`config.mk`:
```
export PLATFORM = ihp-sg13g2
export DESIGN_NAME = core_wb_stage
export DESIGN_NICKNAME = d
export VERILOG_FILES = /design/src/rtl/core_pkg.sv /design/src/rtl/load_data_align.sv /design/src/rtl/core_wb_stage.sv
export SDC_FILE = /design/constraint.sdc
export NUM_CORES = 1
export LEC_CHECK = 0
export BUFFER_PORTS_ARGS = -buffer_cell sg13g2_buf_2
export CAP_MARGIN = 20
export CELL_PAD_IN_SITES_DETAIL_PLACEMENT = 1
export CELL_PAD_IN_SITES_GLOBAL_PLACEMENT = 1
export CORE_ASPECT_RATIO = 1.5
export CORE_MARGIN = 20
export CORE_UTILIZATION = 32
export DETAILED_ROUTE_END_ITERATION = 16
export PLACE_DENSITY = 0.7
export SYNTH_ARGS = -nofsm -noshare
export SYNTH_HDL_FRONTEND = slang
export SYNTH_HIERARCHICAL = 1
export SYNTH_SLANG_ARGS = --single-unit
```
`constraint.sdc`:
```
create_clock -name clk -period 1.9 [get_ports clk]
set_input_delay 0.38 -clock clk [delete_from_list [all_inputs] [get_ports clk]]
set_output_delay 0.38 -clock clk [all_outputs]
set_load 0.005 [all_outputs]
```
`src/rtl/core_pkg.sv`:
```
// rtl/core_pkg.sv - shared types for the writeback stage
package core_pkg;

  typedef enum logic [2:0] {
    LB  = 3'b000,
    LH  = 3'b001,
    LW  = 3'b010,
    LBU = 3'b100,
    LHU = 3'b101
  } load_op_e;

  typedef enum logic [1:0] {
    S_IDLE,
    S_WRITE,
    S_WAIT
  } wb_state_e;

  // Context of a load held while its bus response is outstanding
  typedef struct packed {
    logic [4:0] rd;
    logic       rd_wen;
    logic [2:0] load_op;
    logic [1:0] addr_lo;
  } load_ctx_t;

endpackage

```
`src/rtl/load_data_align.sv`:
```
// rtl/load_data_align.sv - byte/half selection and sign/zero extension of load data
module load_data_align
  import core_pkg::*;
(
  input  logic [31:0] rdata,
  input  logic [2:0]  load_op,
  input  logic [1:0]  addr_lo,
  output logic [31:0] result
);

  logic [31:0] byte_shift;
  logic [31:0] half_shift;
  logic [7:0]  byte_sel;
  logic [15:0] half_sel;

  assign byte_shift = rdata >> {addr_lo, 3'b000};
  assign half_shift = rdata >> {addr_lo[1], 4'b0000};
  assign byte_sel   = byte_shift[7:0];
  assign half_sel   = half_shift[15:0];

  // Unlisted funct3 codes fall through to the full word
  always_comb begin
    result = rdata;
    case (load_op)
      LB:      result = {{24{byte_sel[7]}}, byte_sel};
      LBU:     result = {24'h0, byte_sel};
      LH:      result = {{16{half_sel[15]}}, half_sel};
      LHU:     result = {16'h0, half_sel};
      default: result = rdata;
    endcase
  end

endmodule

```
`src/rtl/core_wb_stage.sv`:
```
// rtl/core_wb_stage.sv - writeback stage driving the register file write port
module core_wb_stage
  import core_pkg::*;
#(
  parameter int unsigned LOAD_TIMEOUT = 64
)
(
  input  logic        clk,
  input  logic        rst_sync,
  input  logic        stall_n,
  input  logic        in_valid,
  output logic        in_ready,
  input  logic [4:0]  in_rd,
  input  logic        in_rd_wen,
  input  logic        in_is_load,
  input  logic [2:0]  in_load_op,
  input  logic [1:0]  in_addr_lo,
  input  logic [31:0] in_result,
  input  logic [31:0] bus_rdata,
  input  logic        bus_rvalid,
  output logic [4:0]  reg_waddr,
  output logic [31:0] reg_wdata,
  output logic        reg_wen,
  output logic        stall_req,
  output logic        load_fault
);

  localparam logic [15:0] CNT_LAST = 16'(LOAD_TIMEOUT - 1);

  wb_state_e   state, state_nx;
  load_ctx_t   ctx, ctx_nx;
  logic [15:0] cnt, cnt_nx;
  logic [4:0]  waddr_nx;
  logic [31:0] wdata_nx;
  logic        wen_nx;
  logic        fault_nx;
  logic [31:0] aligned;
  logic        accept;

  assign in_ready  = (state != S_WAIT);
  assign stall_req = (state == S_WAIT) && !bus_rvalid;
  assign accept    = in_valid && in_ready && stall_n;

  load_data_align u_align (
    .rdata   (bus_rdata),
    .load_op (ctx.load_op),
    .addr_lo (ctx.addr_lo),
    .result  (aligned)
  );

  always_comb begin
    state_nx = state;
    ctx_nx   = ctx;
    cnt_nx   = cnt;
    waddr_nx = reg_waddr;
    wdata_nx = reg_wdata;
    wen_nx   = 1'b0;
    fault_nx = 1'b0;
    case (state)
      S_IDLE, S_WRITE: begin
        if (accept) begin
          if (in_is_load) begin
            ctx_nx   = '{rd: in_rd, rd_wen: in_rd_wen, load_op: in_load_op, addr_lo: in_addr_lo};
            cnt_nx   = '0;
            state_nx = S_WAIT;
          end else begin
            waddr_nx = in_rd;
            wdata_nx = in_result;
            wen_nx   = in_rd_wen && (in_rd != 5'd0);
            state_nx = S_WRITE;
          end
        end else begin
          state_nx = S_IDLE;
        end
      end
      S_WAIT: begin
        // A response arriving in the timeout cycle still completes normally
        if (bus_rvalid) begin
          waddr_nx = ctx.rd;
          wdata_nx = aligned;
          wen_nx   = ctx.rd_wen && (ctx.rd != 5'd0);
          state_nx = S_WRITE;
        end else if (cnt == CNT_LAST) begin
          fault_nx = 1'b1;
          state_nx = S_IDLE;
        end else begin
          cnt_nx = cnt + 16'd1;
        end
      end
      default: state_nx = S_IDLE;
    endcase
  end

  always_ff @(posedge clk or posedge rst_sync) begin
    if (rst_sync) begin
      state      <= S_IDLE;
      ctx        <= '0;
      cnt        <= '0;
      reg_waddr  <= '0;
      reg_wdata  <= '0;
      reg_wen    <= 1'b0;
      load_fault <= 1'b0;
    end else if (stall_n) begin
      state      <= state_nx;
      ctx        <= ctx_nx;
      cnt        <= cnt_nx;
      reg_waddr  <= waddr_nx;
      reg_wdata  <= wdata_nx;
      reg_wen    <= wen_nx;
      load_fault <= fault_nx;
    end
  end

endmodule

```
`ihp-sg13g2_excerpts/config.mk`:
```
# From ihp-sg13g2/config.mk (excerpt)
# The design's config.mk overrides what is set with ?=.
export DONT_USE_CELLS += \
sg13g2_lgcp_1 \
sg13g2_sighold \
sg13g2_slgcp_1 \
sg13g2_dfrbp_2
export IO_PLACER_V ?= Metal2
export IO_PLACER_H ?= Metal3
export CORE_MARGIN ?= 17.5
export PLACE_DENSITY ?= 0.65
export MIN_ROUTING_LAYER    ?= Metal2
export MAX_ROUTING_LAYER    ?= Metal5
```
`ihp-sg13g2_excerpts/tech.lef`:
```
# From ihp-sg13g2/lef/sg13g2_tech.lef (excerpt)
LAYER Metal1
  TYPE ROUTING ;
  DIRECTION HORIZONTAL ;
  PITCH 0.42 ;
  WIDTH 0.16 ;
END Metal1
LAYER Metal2
  TYPE ROUTING ;
  DIRECTION VERTICAL ;
  PITCH 0.48 ;
  WIDTH 0.20 ;
END Metal2
LAYER Metal3
  TYPE ROUTING ;
  DIRECTION HORIZONTAL ;
  PITCH 0.42 ;
  WIDTH 0.20 ;
END Metal3
LAYER Metal4
  TYPE ROUTING ;
  DIRECTION VERTICAL ;
  PITCH 0.48 ;
  WIDTH 0.20 ;
END Metal4
LAYER Metal5
  TYPE ROUTING ;
  DIRECTION HORIZONTAL ;
  PITCH 0.42 ;
  WIDTH 0.20 ;
END Metal5
# From ihp-sg13g2/lef/sg13g2_stdcell.lef (excerpt)
SITE CoreSite
  CLASS CORE ;
  SIZE 0.48 BY 3.78 ;
END CoreSite
```
`ihp-sg13g2_excerpts/setRC.tcl`:
```
# From ihp-sg13g2/setRC.tcl (excerpt)
# Resistance in kohm and capacitance in pF, per um of wire. Final timing uses extracted values instead.
set_layer_rc -layer Metal2 -resistance 2.53519E-03 -capacitance 1.69121E-04
set_layer_rc -layer Metal3 -resistance 1.54329E-03 -capacitance 1.82832E-04
set_layer_rc -layer Metal4 -resistance 6.31424E-04 -capacitance 1.66454E-04
set_layer_rc -layer Metal5 -resistance 6.84051E-04 -capacitance 8.57431E-05
set_wire_rc -signal -resistance 2.07259E-03 -capacitance 1.73072E-04
set_wire_rc -clock -resistance 2.48603E-03 -capacitance 1.44812E-04
```
`ihp-sg13g2_excerpts/cells.lib`:
```
/* An excerpt, not the whole library; the values are those that the flow read. Cells: for some kinds
   of gate, the type with the most instances after synthesis of the first run. Some cells of the
   worst setup path after synthesis of the first run are included. Some of that path's arcs have
   their delay table, in full. Where several tables fit an arc's edges, the slowest sets its delay;
   tables that set no delay on this path are left out. The other tables are samples, cut to their
   first index points. Other cells, attributes and tables are omitted. */
/* ihp-sg13g2/lib/sg13g2_stdcell_typ_1p20V_25C.lib */
library (sg13g2_stdcell_typ_1p20V_25C) {
  delay_model : table_lookup;
  capacitive_load_unit (1,pf);
  leakage_power_unit : "1pW";
  time_unit : "1ns";
  voltage_unit : "1V";
  input_threshold_pct_fall : 50;
  input_threshold_pct_rise : 50;
  nom_temperature : 25;
  nom_voltage : 1.2;
  output_threshold_pct_fall : 50;
  output_threshold_pct_rise : 50;
  slew_lower_threshold_pct_fall : 20;
  slew_lower_threshold_pct_rise : 20;
  slew_upper_threshold_pct_fall : 80;
  slew_upper_threshold_pct_rise : 80;
  operating_conditions (sg13g2_stdcell_typ_1p20V_25C) {
    process : 1;
    temperature : 25;
    voltage : 1.2;
  }
  lu_table_template (TIMING_DELAY_7x7ds1) {
    variable_1 : input_net_transition;
    variable_2 : total_output_net_capacitance;
  }
  power_lut_template (passive_POWER_7x1ds1) {
    variable_1 : input_transition_time;
  }
  cell (sg13g2_a22oi_1) {
    area : 10.8486;
    pin (Y) {
      direction : "output";
      function : "!((A1*A2)+(B1*B2))";
      timing () {
        related_pin : "B1";
        timing_sense : negative_unate;
        timing_type : combinational;
        when : "(A1 * !A2)";
        cell_rise (TIMING_DELAY_7x7ds1) {
          index_1 ("0.0186, 0.0966, 0.174, 0.3294, 0.6408, 1.263, 2.5074");
          index_2 ("0.001, 0.0234, 0.039, 0.0648, 0.108, 0.18, 0.3");
          values ( \
            "0.0570122, 0.189285, 0.279486, 0.428416, 0.677611, 1.09264, 1.78424", \
            "0.0875936, 0.225227, 0.315707, 0.46484, 0.714441, 1.12967, 1.82213", \
            "0.108453, 0.259634, 0.350844, 0.499918, 0.749359, 1.16515, 1.85599", \
            "0.1374, 0.321113, 0.41991, 0.572738, 0.822456, 1.23777, 1.92887", \
            "0.176961, 0.416226, 0.535882, 0.70812, 0.969771, 1.38781, 2.07851", \
            "0.227735, 0.547114, 0.701041, 0.916426, 1.22169, 1.67299, 2.37297", \
            "0.292571, 0.718108, 0.926576, 1.20906, 1.60081, 2.14383, 2.92616" \
          );
        }
      }
    }
    pin (A1) {
      direction : "input";
      capacitance : 0.00310361;
      rise_capacitance : 0.00308057;
      fall_capacitance : 0.00312665;
    }
    pin (A2) {
      direction : "input";
      capacitance : 0.00309569;
      rise_capacitance : 0.00314706;
      fall_capacitance : 0.00304433;
    }
    pin (B1) {
      direction : "input";
      capacitance : 0.00303787;
      rise_capacitance : 0.00317505;
      fall_capacitance : 0.0029007;
    }
    pin (B2) {
      direction : "input";
      capacitance : 0.00301539;
      rise_capacitance : 0.00307879;
      fall_capacitance : 0.002952;
    }
  }
  cell (sg13g2_buf_1) {
    area : 7.2576;
    pin (X) {
      direction : "output";
      function : "A";
      timing () {
        related_pin : "A";
        timing_sense : positive_unate;
        timing_type : combinational;
        cell_rise (TIMING_DELAY_7x7ds1) {
          index_1 ("0.0186, 0.0966, 0.174, 0.3294, 0.6408, 1.263, 2.5074");
          index_2 ("0.001, 0.0234, 0.039, 0.0648, 0.108, 0.18, 0.3");
          values ( \
            "0.0497009, 0.115315, 0.158891, 0.230819, 0.350969, 0.551218, 0.884669", \
            "0.0829743, 0.149228, 0.192875, 0.26469, 0.385024, 0.585176, 0.91895", \
            "0.103788, 0.170779, 0.214343, 0.286279, 0.406452, 0.606907, 0.940268", \
            "0.132908, 0.202704, 0.246186, 0.317797, 0.437829, 0.63809, 0.971759", \
            "0.172056, 0.249008, 0.292117, 0.363637, 0.483223, 0.683356, 1.01661", \
            "0.224761, 0.315172, 0.358203, 0.429152, 0.5489, 0.747993, 1.08054", \
            "0.295565, 0.406667, 0.45348, 0.525325, 0.64542, 0.845755, 1.1786" \
          );
        }
      }
    }
    pin (A) {
      direction : "input";
      capacitance : 0.00226339;
      rise_capacitance : 0.00229273;
      fall_capacitance : 0.00223405;
    }
  }
  cell (sg13g2_dfrbpq_1) {
    area : 48.9888;
    cell_leakage_power : 510.516;
    pin (Q) {
      direction : "output";
      function : "IQ";
    }
    pin (CLK) {
      direction : "input";
      capacitance : 0.00276968;
      rise_capacitance : 0.00296935;
      fall_capacitance : 0.00253673;
      internal_power () {
        rise_power (passive_POWER_7x1ds1) {
          index_1 ("0.0186, 0.0966");
          values ( \
            "0.0110468, 0.0106605" \
          );
        }
      }
    }
    pin (D) {
      direction : "input";
      capacitance : 0.00141962;
      rise_capacitance : 0.00140953;
      fall_capacitance : 0.00142972;
    }
    pin (RESET_B) {
      direction : "input";
      capacitance : 0.00508666;
      rise_capacitance : 0.00509659;
      fall_capacitance : 0.00507838;
    }
    ff (IQ,IQN) {
      clear : "RESET_B'";
      clocked_on : "CLK";
      next_state : "D";
    }
  }
  cell (sg13g2_mux2_1) {
    area : 18.144;
    cell_leakage_power : 246.339;
    pin (X) {
      direction : "output";
      function : "(!S*A0)+(S*A1)";
    }
    pin (A0) {
      direction : "input";
      capacitance : 0.00278055;
      rise_capacitance : 0.00282301;
      fall_capacitance : 0.00273808;
    }
    pin (A1) {
      direction : "input";
      capacitance : 0.00288461;
      rise_capacitance : 0.0029269;
      fall_capacitance : 0.00284232;
    }
    pin (S) {
      direction : "input";
      capacitance : 0.00505031;
      rise_capacitance : 0.00509659;
      fall_capacitance : 0.00500403;
    }
  }
  cell (sg13g2_nand2_1) {
    area : 7.2576;
    cell_leakage_power : 81.2456;
    pin (Y) {
      direction : "output";
      function : "!(A*B)";
    }
    pin (A) {
      direction : "input";
      capacitance : 0.00288593;
      rise_capacitance : 0.00292764;
      fall_capacitance : 0.00284422;
    }
    pin (B) {
      direction : "input";
      capacitance : 0.00297812;
      rise_capacitance : 0.00309603;
      fall_capacitance : 0.0028602;
    }
  }
  cell (sg13g2_o21ai_1) {
    area : 9.072;
    cell_leakage_power : 126.64;
    pin (Y) {
      direction : "output";
      function : "!((A1+A2)*B1)";
    }
    pin (A1) {
      direction : "input";
      capacitance : 0.00337155;
      rise_capacitance : 0.00346418;
      fall_capacitance : 0.00327892;
    }
    pin (A2) {
      direction : "input";
      capacitance : 0.0033406;
      rise_capacitance : 0.00352754;
      fall_capacitance : 0.00315366;
    }
    pin (B1) {
      direction : "input";
      capacitance : 0.00320963;
      rise_capacitance : 0.00329962;
      fall_capacitance : 0.00311964;
    }
  }
}
```
== Yosys cells after proc, flatten, opt, wreduce, memory -nomap -nowiden ==
Cells that the tools add are included.
Storage, ports and cells
  bits in registers: 68
  bits of input ports: 81
  output and inout bits: 41
Operators by class
  add/sub/neg operators: 1
  eq/ne operators: 14
  shifts and indexed selects: 2
  multiplexer cells: 26
  reduce and logical (&&, ||, !) cells: 16
Operators by type and width (count)
  32-bit one-hot mux with 4 select lines: 1
  32-bit 2-to-1 mux: 3
  16-bit 2-to-1 mux: 4
  32-bit one-hot mux with 2 select lines: 1
  16-bit one-hot mux with 2 select lines: 1
  32-bit by 5-bit >> shifter with 16-bit output: 1
  32-bit by 5-bit >> shifter with 8-bit output: 1
  16-bit by 1-bit adder with 16-bit output, second input constant: 1
  16-bit by 6-bit == test with 1-bit output, second input constant: 1
  5-bit 2-to-1 mux: 3
  2-bit != test, second input constant: 7
  5-bit one-hot mux with 2 select lines: 1
  5-bit nonzero test: 2
  2-bit 2-to-1 mux: 4
  3-bit == test, second input constant: 2
  1-bit 2-to-1 mux: 6
  6-bit AND reduction: 1
  1-bit logical AND: 5
  5-bit AND reduction: 1
  2-bit one-hot mux with 2 select lines: 1
  4-bit AND reduction: 1
  3-bit by 1-bit == test with 1-bit output, second input constant: 1
  3-bit zero test: 1
  3-bit by 2-bit != test with 1-bit output, second input constant: 1
  8 further kinds: 8

== Longest topological paths before layout ==
Gate-level depths: netlist of the first run.
  depth after elaboration: 5
  gate-level depth with buffers: 9
  gate-level depth less buffers: 6

== Hierarchy ==
Netlist of the first run, hierarchy kept.
By module, submodules not included
  core_wb_stage: instances 1, cells an instance 266, area an instance 5960.3 µm², sequential area each 3331.2 µm²
  load_data_align: instances 1, cells an instance 123, area an instance 1198.7 µm², sequential area each 0.0 µm²

== Worst setup path after synthesis of the first run ==
Ideal clock, no wire load.
  path kind: input-to-reg
  from: input port in_valid
  to: register reg_waddr[0]
  setup time: 0.122 ns
  arrival: 1.252 ns
  required time: 1.778 ns
  path slack: 0.526 ns
  stages: 6
  path through: nor2b_1 -> a22oi_1 -> nand2b_1 -> buf_1 -> buf_1 -> mux2_1
On the way
  word-level cells in the longest chain between the ends: 4
RTL lines
  from (decl): RTL line core_wb_stage.sv:11  | input logic in_valid,
  1-bit logical AND (2 in series): RTL line core_wb_stage.sv:42  | assign accept = in_valid && in_ready && stall_n;
  2-bit != test (no source line)
  5-bit AND reduction (no source line)
  to (signal assigned): RTL line core_wb_stage.sv:107  | reg_waddr <= waddr_nx;
  to (decl): RTL line core_wb_stage.sv:21  | output logic [4:0] reg_waddr,
Every way passes these cells.
A chain may end at the register's enable or synchronous reset.

== Worst setup path after layout of the first run ==
  from: register cnt[1]
  to: register cnt[15]
On the way
  word-level cells in the longest chain between the ends: 4
  elaborated cells between the ends (all ways): 7
RTL lines
  from (decl): RTL line core_wb_stage.sv:32  | logic [15:0] cnt, cnt_nx;
  from (signal assigned): RTL line core_wb_stage.sv:106  | cnt <= cnt_nx;
  16-bit by 1-bit adder with 16-bit output: RTL line core_wb_stage.sv:87  | cnt_nx = cnt + 16'd1;
  16-bit 2-to-1 mux: RTL line core_wb_stage.sv:83  | end else if (cnt == CNT_LAST) begin
  16-bit 2-to-1 mux: RTL line core_wb_stage.sv:78  | if (bus_rvalid) begin
  16-bit one-hot mux with 2 select lines: RTL line core_wb_stage.sv:59  | case (state)
Several ways; a longest one is shown, not always the timed one. The select of a mux whose other input is x is not followed.

== Use of the excerpt's cells after synthesis of the first run ==
Instances and area
  mux2_1: count 89, area 1614.8 µm²
  dfrbpq_1: count 68, area 3331.2 µm²
  nand2_1: count 32, area 232.2 µm²
  o21ai_1: count 31, area 281.2 µm²
  a22oi_1: count 17, area 184.4 µm²
  buf_1: count 15, area 108.9 µm²
  types not in the excerpt (25): count 137, area 1406.2 µm²
  all cells: count 389, area 7159.0 µm²

== Slew, load and delay along the worst setup path after synthesis of the first run ==
Ideal clock, no wire load.
Launch
  path kind: input-to-reg
  input arrival: 0.3800 ns
Arcs
  nor2b_1: arc B_N -> Y, edge in and out fall -> fall, slew at the input 0.0000 ns, fanout 4, load 0.0111 pF, arc delay 0.0752 ns, output arrival 0.4552 ns
  a22oi_1: arc B1 -> Y, edge in and out fall -> rise, slew at the input 0.0478 ns, fanout 1, load 0.0023 pF, arc delay 0.0761 ns, output arrival 0.5313 ns
  nand2b_1: arc A_N -> Y, edge in and out rise -> rise, slew at the input 0.0637 ns, fanout 2, load 0.0046 pF, arc delay 0.0819 ns, output arrival 0.6132 ns
  buf_1: arc A -> X, edge in and out rise -> rise, slew at the input 0.0491 ns, fanout 10, load 0.0457 pF, arc delay 0.1909 ns, output arrival 0.8041 ns
  buf_1: arc A -> X, edge in and out rise -> rise, slew at the input 0.1938 ns, fanout 10, load 0.0492 pF, arc delay 0.2467 ns, output arrival 1.0508 ns
  mux2_1: arc S -> X, edge in and out rise -> fall, slew at the input 0.2082 ns, fanout 1, load 0.0014 pF, arc delay 0.2012 ns, output arrival 1.2521 ns
End of the path
  arrival: 1.2521 ns
  required time: 1.7782 ns
  path slack: 0.5261 ns

==> metrics.csv, run 1 <==
metric,value,unit
Post-CTS Repair Setup Buffers,0,
DRT Wirelength,19100,um
HP Class,input pin to flip-flop,
Fillers,1509,
syn_nets,470,
crit end category,flip-flop,
CTS root buf,buf_8,
Tcrit/Tclk final,80.1,%
Hold Buf Count CTS,0,
"Design Area, Final",9200,sq um
die area,36200,sq um
CP Data Required Time,2.06,ns
multi-input logic area,3520,sq um
first-pass GRT wire length,27900,um
max-fanout violation count,1,
vias,3395,
initial antenna violation count,0,
Setup CP Type,flip-flop to flip-flop,
number of placement rows,47,
Final Hold Viols,0,
leakage power,788,nW
die height,223,um
grt Metal4 use,0.218,%
Max-Cap Viols,0,
actual slew at the worst max-slew pin,0.474,ns
Routed Antenna Nets,0,
area grow syn2layout,28.5,%
"Cell Area, Synth",7160,sq um
Metal4 WL,382,um
IO buf count,121,
Final WS setup,0.379,ns
pwr/cell area,588,nW/um^2
Cells after Synth,389,
fin crit period,1.52,ns
DP Area,8380,sq um
Layout Nets,634,
Post-Route Setup TNS,0,ns
Setup WS pre-CTS,0.328,ns
RSZ-0062 raised after global routing,false,
clock latency on the worst-skew pair,0.29,ns
largest net degree at the start of global routing,17,
die extent in x,162,um
worst reg2reg path depth,6,
CTS tree,built,
Sequential Area,3330,sq um
Resized cells post-CTS,0,
Metal2 global-route usage,18.8,%
vias per cell,6.03,
status,finished with violations,
highest clock rate,657,MHz
share of cells above drive strength 1,27.9,%
H-tree depth,4,
Core Area,21700,sq um
final setup vio count,0,
fin util,42.5,%
Slew Limit Headroom,81.1,%
Yosys reg bits,68,
GR Util Metal3,10.7,%
WL Metal3,8390,um
DR iter-0 viols,171,
Sink Count,68,
synthesized area per cell,18.4,sq um
first-pass iteration count of the detailed router,4,
grt ovf,0,
per-cell routed wire length,33.9,um
Metal2 WL,10300,um
# DRC,0,
Synth Warn #,4,
distinct cell type count after synthesis,31,
initial core utilization,33.1,%
"Slew Viols, Final",0,
Total GRT Usage,7.16,%
sequential area share after synthesis,46.5,%
Worst Path Arrival,1.68,ns
tap cells,0,
"commonest non-fill, non-tap cell in the layout",buf_2,
clk buf depth,2,
violated checks,max-fanout violations,
clk slew on worst S/H paths,0.03,ns
CP Launch Type,flip-flop,
TritonCTS buffer count,17,
hold path cells,2,
HPWL Detailed,16100,um
Post-Place Cells,534,
clock skew,0.00685,ns
IO Pins,122,
crit-path max FO,5,
GRT busiest layer,Metal2,
worst vdd ir,0.00784,V
"non-filler cells, final",563,
number of diodes,0,
vias in the first global route,3639,
Final Wtd Congestion,0.579,
most frequent cells in the layout,"126 x buf_2, 89 x mux2_1, 68 x dfrbpq_1, 39 x buf_1, 32 x nand2_1",
==> power breakdown <==
part	internal [W]	total, W	switching, W
sequential	0.00239	0.00253	0.000143
clock	0.00128	0.00181	0.000530
combinational	0.000580	0.00107	0.000491
total	0.00425	0.00541	0.00116
==> layout make-up <==
| type | instances | area share [%] |
|---|---|---|
| clock buffers | 17 | 8.15 |
| clock inverters | 12 | 0.710 |
| inverters | 11 | 0.651 |
| multi-input cells | 287 | 38.3 |
| flip-flops and latches | 68 | 36.2 |
| repair buffers | 168 | 16.0 |
==> cells by family (layout without fill, tap and decap cells) <==
group	count (synthesis)	count (layout)	share of synthesized area (%)
AND/OR/NAND/NOR	118	118	14.7
buffers and inverters	34	208	4.26
multiplexers	89	89	22.6
AO/OA/AOI/OAI	74	74	10.7
XOR/XNOR	6	6	1.22
flip-flops	68	68	46.5
==> final timing paths <==
kind                          startpoint       endpoint  slack, ns
max in group asynchronous       rst_sync  reg_wdata[17]       1.00
min in group asynchronous       rst_sync        cnt[10]       0.47
setup / recovery                  cnt[1]        cnt[15]       0.38
setup reg to reg                  cnt[1]        cnt[15]       0.38
hold / removal             in_addr_lo[1]         ctx[1]       0.27
hold reg to reg                 state[0]       state[0]       0.31
==> synthesized netlist by cell type <==
master	n	area share (%)
or2_1	1	0.13
nand2b_1	6	0.76
inv_1	11	0.84
nand4_1	7	1.1
buf_4	1	0.20
o21ai_1	31	3.9
buf_1	15	1.5
nor3_1	3	0.38
a21o_1	17	3.0
or3_2	5	1.0
xor2_1	6	1.2
and3_1	2	0.35
nand3_1	6	0.76
nor2b_2	2	0.35
and2_1	3	0.38
nor2_2	1	0.15
nand2_1	32	3.2
buf_8	4	1.3
nor2_1	27	2.7
nor4_2	1	0.30
or3_1	2	0.35
nor4_1	4	0.61
buf_2	3	0.38
a22oi_1	17	2.6
or2_2	1	0.15
mux2_1	89	23
nor2b_1	14	1.8
a21oi_1	8	1.0
a21oi_2	1	0.20
dfrbpq_1	68	47
nand3b_1	1	0.18
==> metal layers <==
metal   part of all wire (%)  up-vias
Metal2                    54     1564
Metal5                     0        -
Metal1                     -     1775
Metal3                    44       56
Metal4                   2.0        0
==> registers in the layout, summed over array words and instances (netlist names) <==
register,cells
reg_waddr,5
reg_wen,1
reg_wdata,32
state,2
load_fault,1
ctx,11
cnt,16
==> critical path: stages (launching register included) <==
cell and delay, ns:
dfrbpq_1 0.22, nand4_1 0.17, buf_1 0.14, nor4_1 0.42
nand4_1 0.24, xor2_1 0.14, nor2_1 0.07
==> metrics by stage <==
step | hold WS (ns) | power (W)
detailed placement | 0.308 | 0.00364
global placement | 0.296 | 0.00361
global route | 0.253 | 0.00563
CTS | 0.258 | 0.00546
floorplan | 0.280 | 0.00314
finish | 0.274 | 0.00541
No activity file was read; power rests on OpenSTA's default activity.
==> run 2, diff against run 1 <==
==> constraint.sdc (replaced) <==
create_clock -name clk -period 1.4 [get_ports clk]
set_input_delay 0.28 -clock clk [delete_from_list [all_inputs] [get_ports clk]]
set_output_delay 0.28 -clock clk [all_outputs]
set_load 0.005 [all_outputs]
==> run 2 against run 1 <==
  * Maximum frequency rose by 14%
  * Hold slack got worse by 0.099 ns
  * Largest cell class unchanged
  * Highest routed layer unchanged
  * The flow still finishes with violations (max-fanout violations)
  * Clock-buffer cell count did not move
  * Wire length rose by 4.8%
  * Sequential share of layout area fell by 1.1 points
==> metrics.csv, run 2 (synthesis results as in run 1) <==
metric,value,unit
status,finished with violations,
violated checks,max-fanout violations,
Slew Limit Headroom,86.5,%
DR iter-0 viols,148,
Total GRT Usage,7.58,%
fin crit period,1.34,ns
RSZ-0062 raised after global routing,false,
tap cells,0,
Final WS setup,0.0611,ns
Final Wtd Congestion,0.579,
leakage power,772,nW
"non-filler cells, final",591,
overall power,0.00744,W
highest clock rate,747,MHz
worst reg2reg path depth,9,
max reg flops,32,
Routed Antenna Nets,0,
vias,3524,
CTS tree,built,
CP Data Required Time,1.57,ns
actual slew at the worst max-slew pin,0.339,ns
final setup vio count,0,
largest net degree at the start of global routing,17,
Hold Buf Count CTS,0,
worst vdd ir,0.00862,V
crit end category,flip-flop,
"Slew Viols, Final",0,
reg2reg start,ctx[1],
crit-path max FO,7,
reg-to-reg setup timing slack,0.06,ns
Worst Path Arrival,1.51,ns
Sink Count,68,
CTS root buf,buf_8,
Biggest register,reg_wdata,
first-pass iteration count of the detailed router,4,
Reg-to-Reg End,reg_wdata[8],
TritonCTS buffer count,17,
final hold slack,0.175,ns
initial antenna violation count,0,
IO Pins,122,
number of placement rows,47,
clk buf depth,2,
per-cell routed wire length,33.9,um
HPWL Detailed,16600,um
# DRC,0,
max-fanout violation count,1,
most frequent cells in the layout,"134 x buf_2, 89 x mux2_1, 67 x dfrbpq_1, 55 x buf_1, 32 x nand2_1",
Post-Place Cells,554,
Min-Delay Endpoint,ctx[0],
die area,36200,sq um
Core Area,21700,sq um
HP Class,input pin to flip-flop,
die extent in x,162,um
clock skew,0.00563,ns
Largest regs,"reg_wdata: 32 flops, cnt: 16 flops, ctx: 11 flops",
grt ovf,0,
number of diodes,0,
Final Hold Viols,0,
clk slew on worst S/H paths,0.03,ns
hold path cells,2,
H-tree depth,4,
Setup CP Type,flip-flop to flip-flop,
vias in the first global route,3786,
fin util,43.8,%
area grow syn2layout,32.4,%
Layout Nets,662,
pwr/cell area,785,nW/um^2
CP Launch Type,flip-flop,
IO buf count,121,
first-pass GRT wire length,29500,um
initial core utilization,33.1,%
die height,223,um
Max-Cap Viols,0,
Setup WS pre-CTS,-0.00826,ns
DRT Wirelength,20000,um
Hold Crit Start,in_addr_lo[0],
share of cells above drive strength 1,29.1,%
clock latency on the worst-skew pair,0.30,ns
"commonest non-fill, non-tap cell in the layout",buf_2,
vias per cell,5.96,
Tcrit/Tclk final,95.6,%
==> run 2: cell count changes in the layout (fill, tap and decap cells not counted), sizes merged <==
cell	previous run	this run
buf	185	213
==> run 2: power breakdown <==
group / internal, W / total, W / switching, W
logic: 0.000842 / 0.00155 / 0.000707
clock network: 0.00173 / 0.00246 / 0.000726
registers: 0.00324 / 0.00343 / 0.000188
==> run 2: critical path: stages (launching register included) <==
cell and delay [ns]:
dfrbpq_2 0.23, mux2_1 0.19, mux2_1 0.13, nand3b_1 0.06, buf_4 0.12, buf_1 0.08, buf_1 0.10, nand2_1 0.06
mux2_1 0.13, mux2_1 0.12
==> run 2: how the worst max path moves through the flow <==
stage | from | depth (start not counted) | end | slack [ns]
3_3_place_gp | bus_rdata[15] | 8 | reg_wdata[17] | 0.04
4_1_cts | ctx[1] | 8 | reg_wdata[6] | 0.006
3_5_place_dp | bus_rdata[15] | 8 | reg_wdata[30] | -0.008
6_report | ctx[1] | 9 | reg_wdata[8] | 0.06
5_1_grt | ctx[1] | 9 | reg_wdata[9] | 0.001
2_1_floorplan | in_valid | 6 | reg_waddr[0] | 0.13
==> run 2: timing repair <==
action,4_1_cts,5_1_grt
gates resized for setup,0,4
setup buffers,0,8
endpoints found under the setup margin,0,34
==> run 2: final cells by class <==
type,instances,area [sq um]
timing repair buffer,196,1740
multi-input combinational,287,3530
fill,1503,12200
sequential,68,3330
clock buffer,17,749
clock inverter,12,65.3
inverter,11,61.7
==> run 2: metal layers <==
metal / global-route usage (%) / wire length (um) / part of all wire [%] / up-vias
Metal3: 10.8 / 8370 / 42 / 70
Metal4: 0.0512 / 712 / 3.6 / 0
Metal2: 20.8 / 10900 / 55 / 1614
Metal5: 0 / 0 / 0 / -
Metal1: - / - / - / 1840
==> run 2: metrics by stage <==
step	instance area (sq um)	setup TNS, ns
after floorplan	7160	0
after global placement	8590	0
after detailed placement	8590	-0.0135
after CTS	9400	0
after global routing	9480	0
final	9480	0
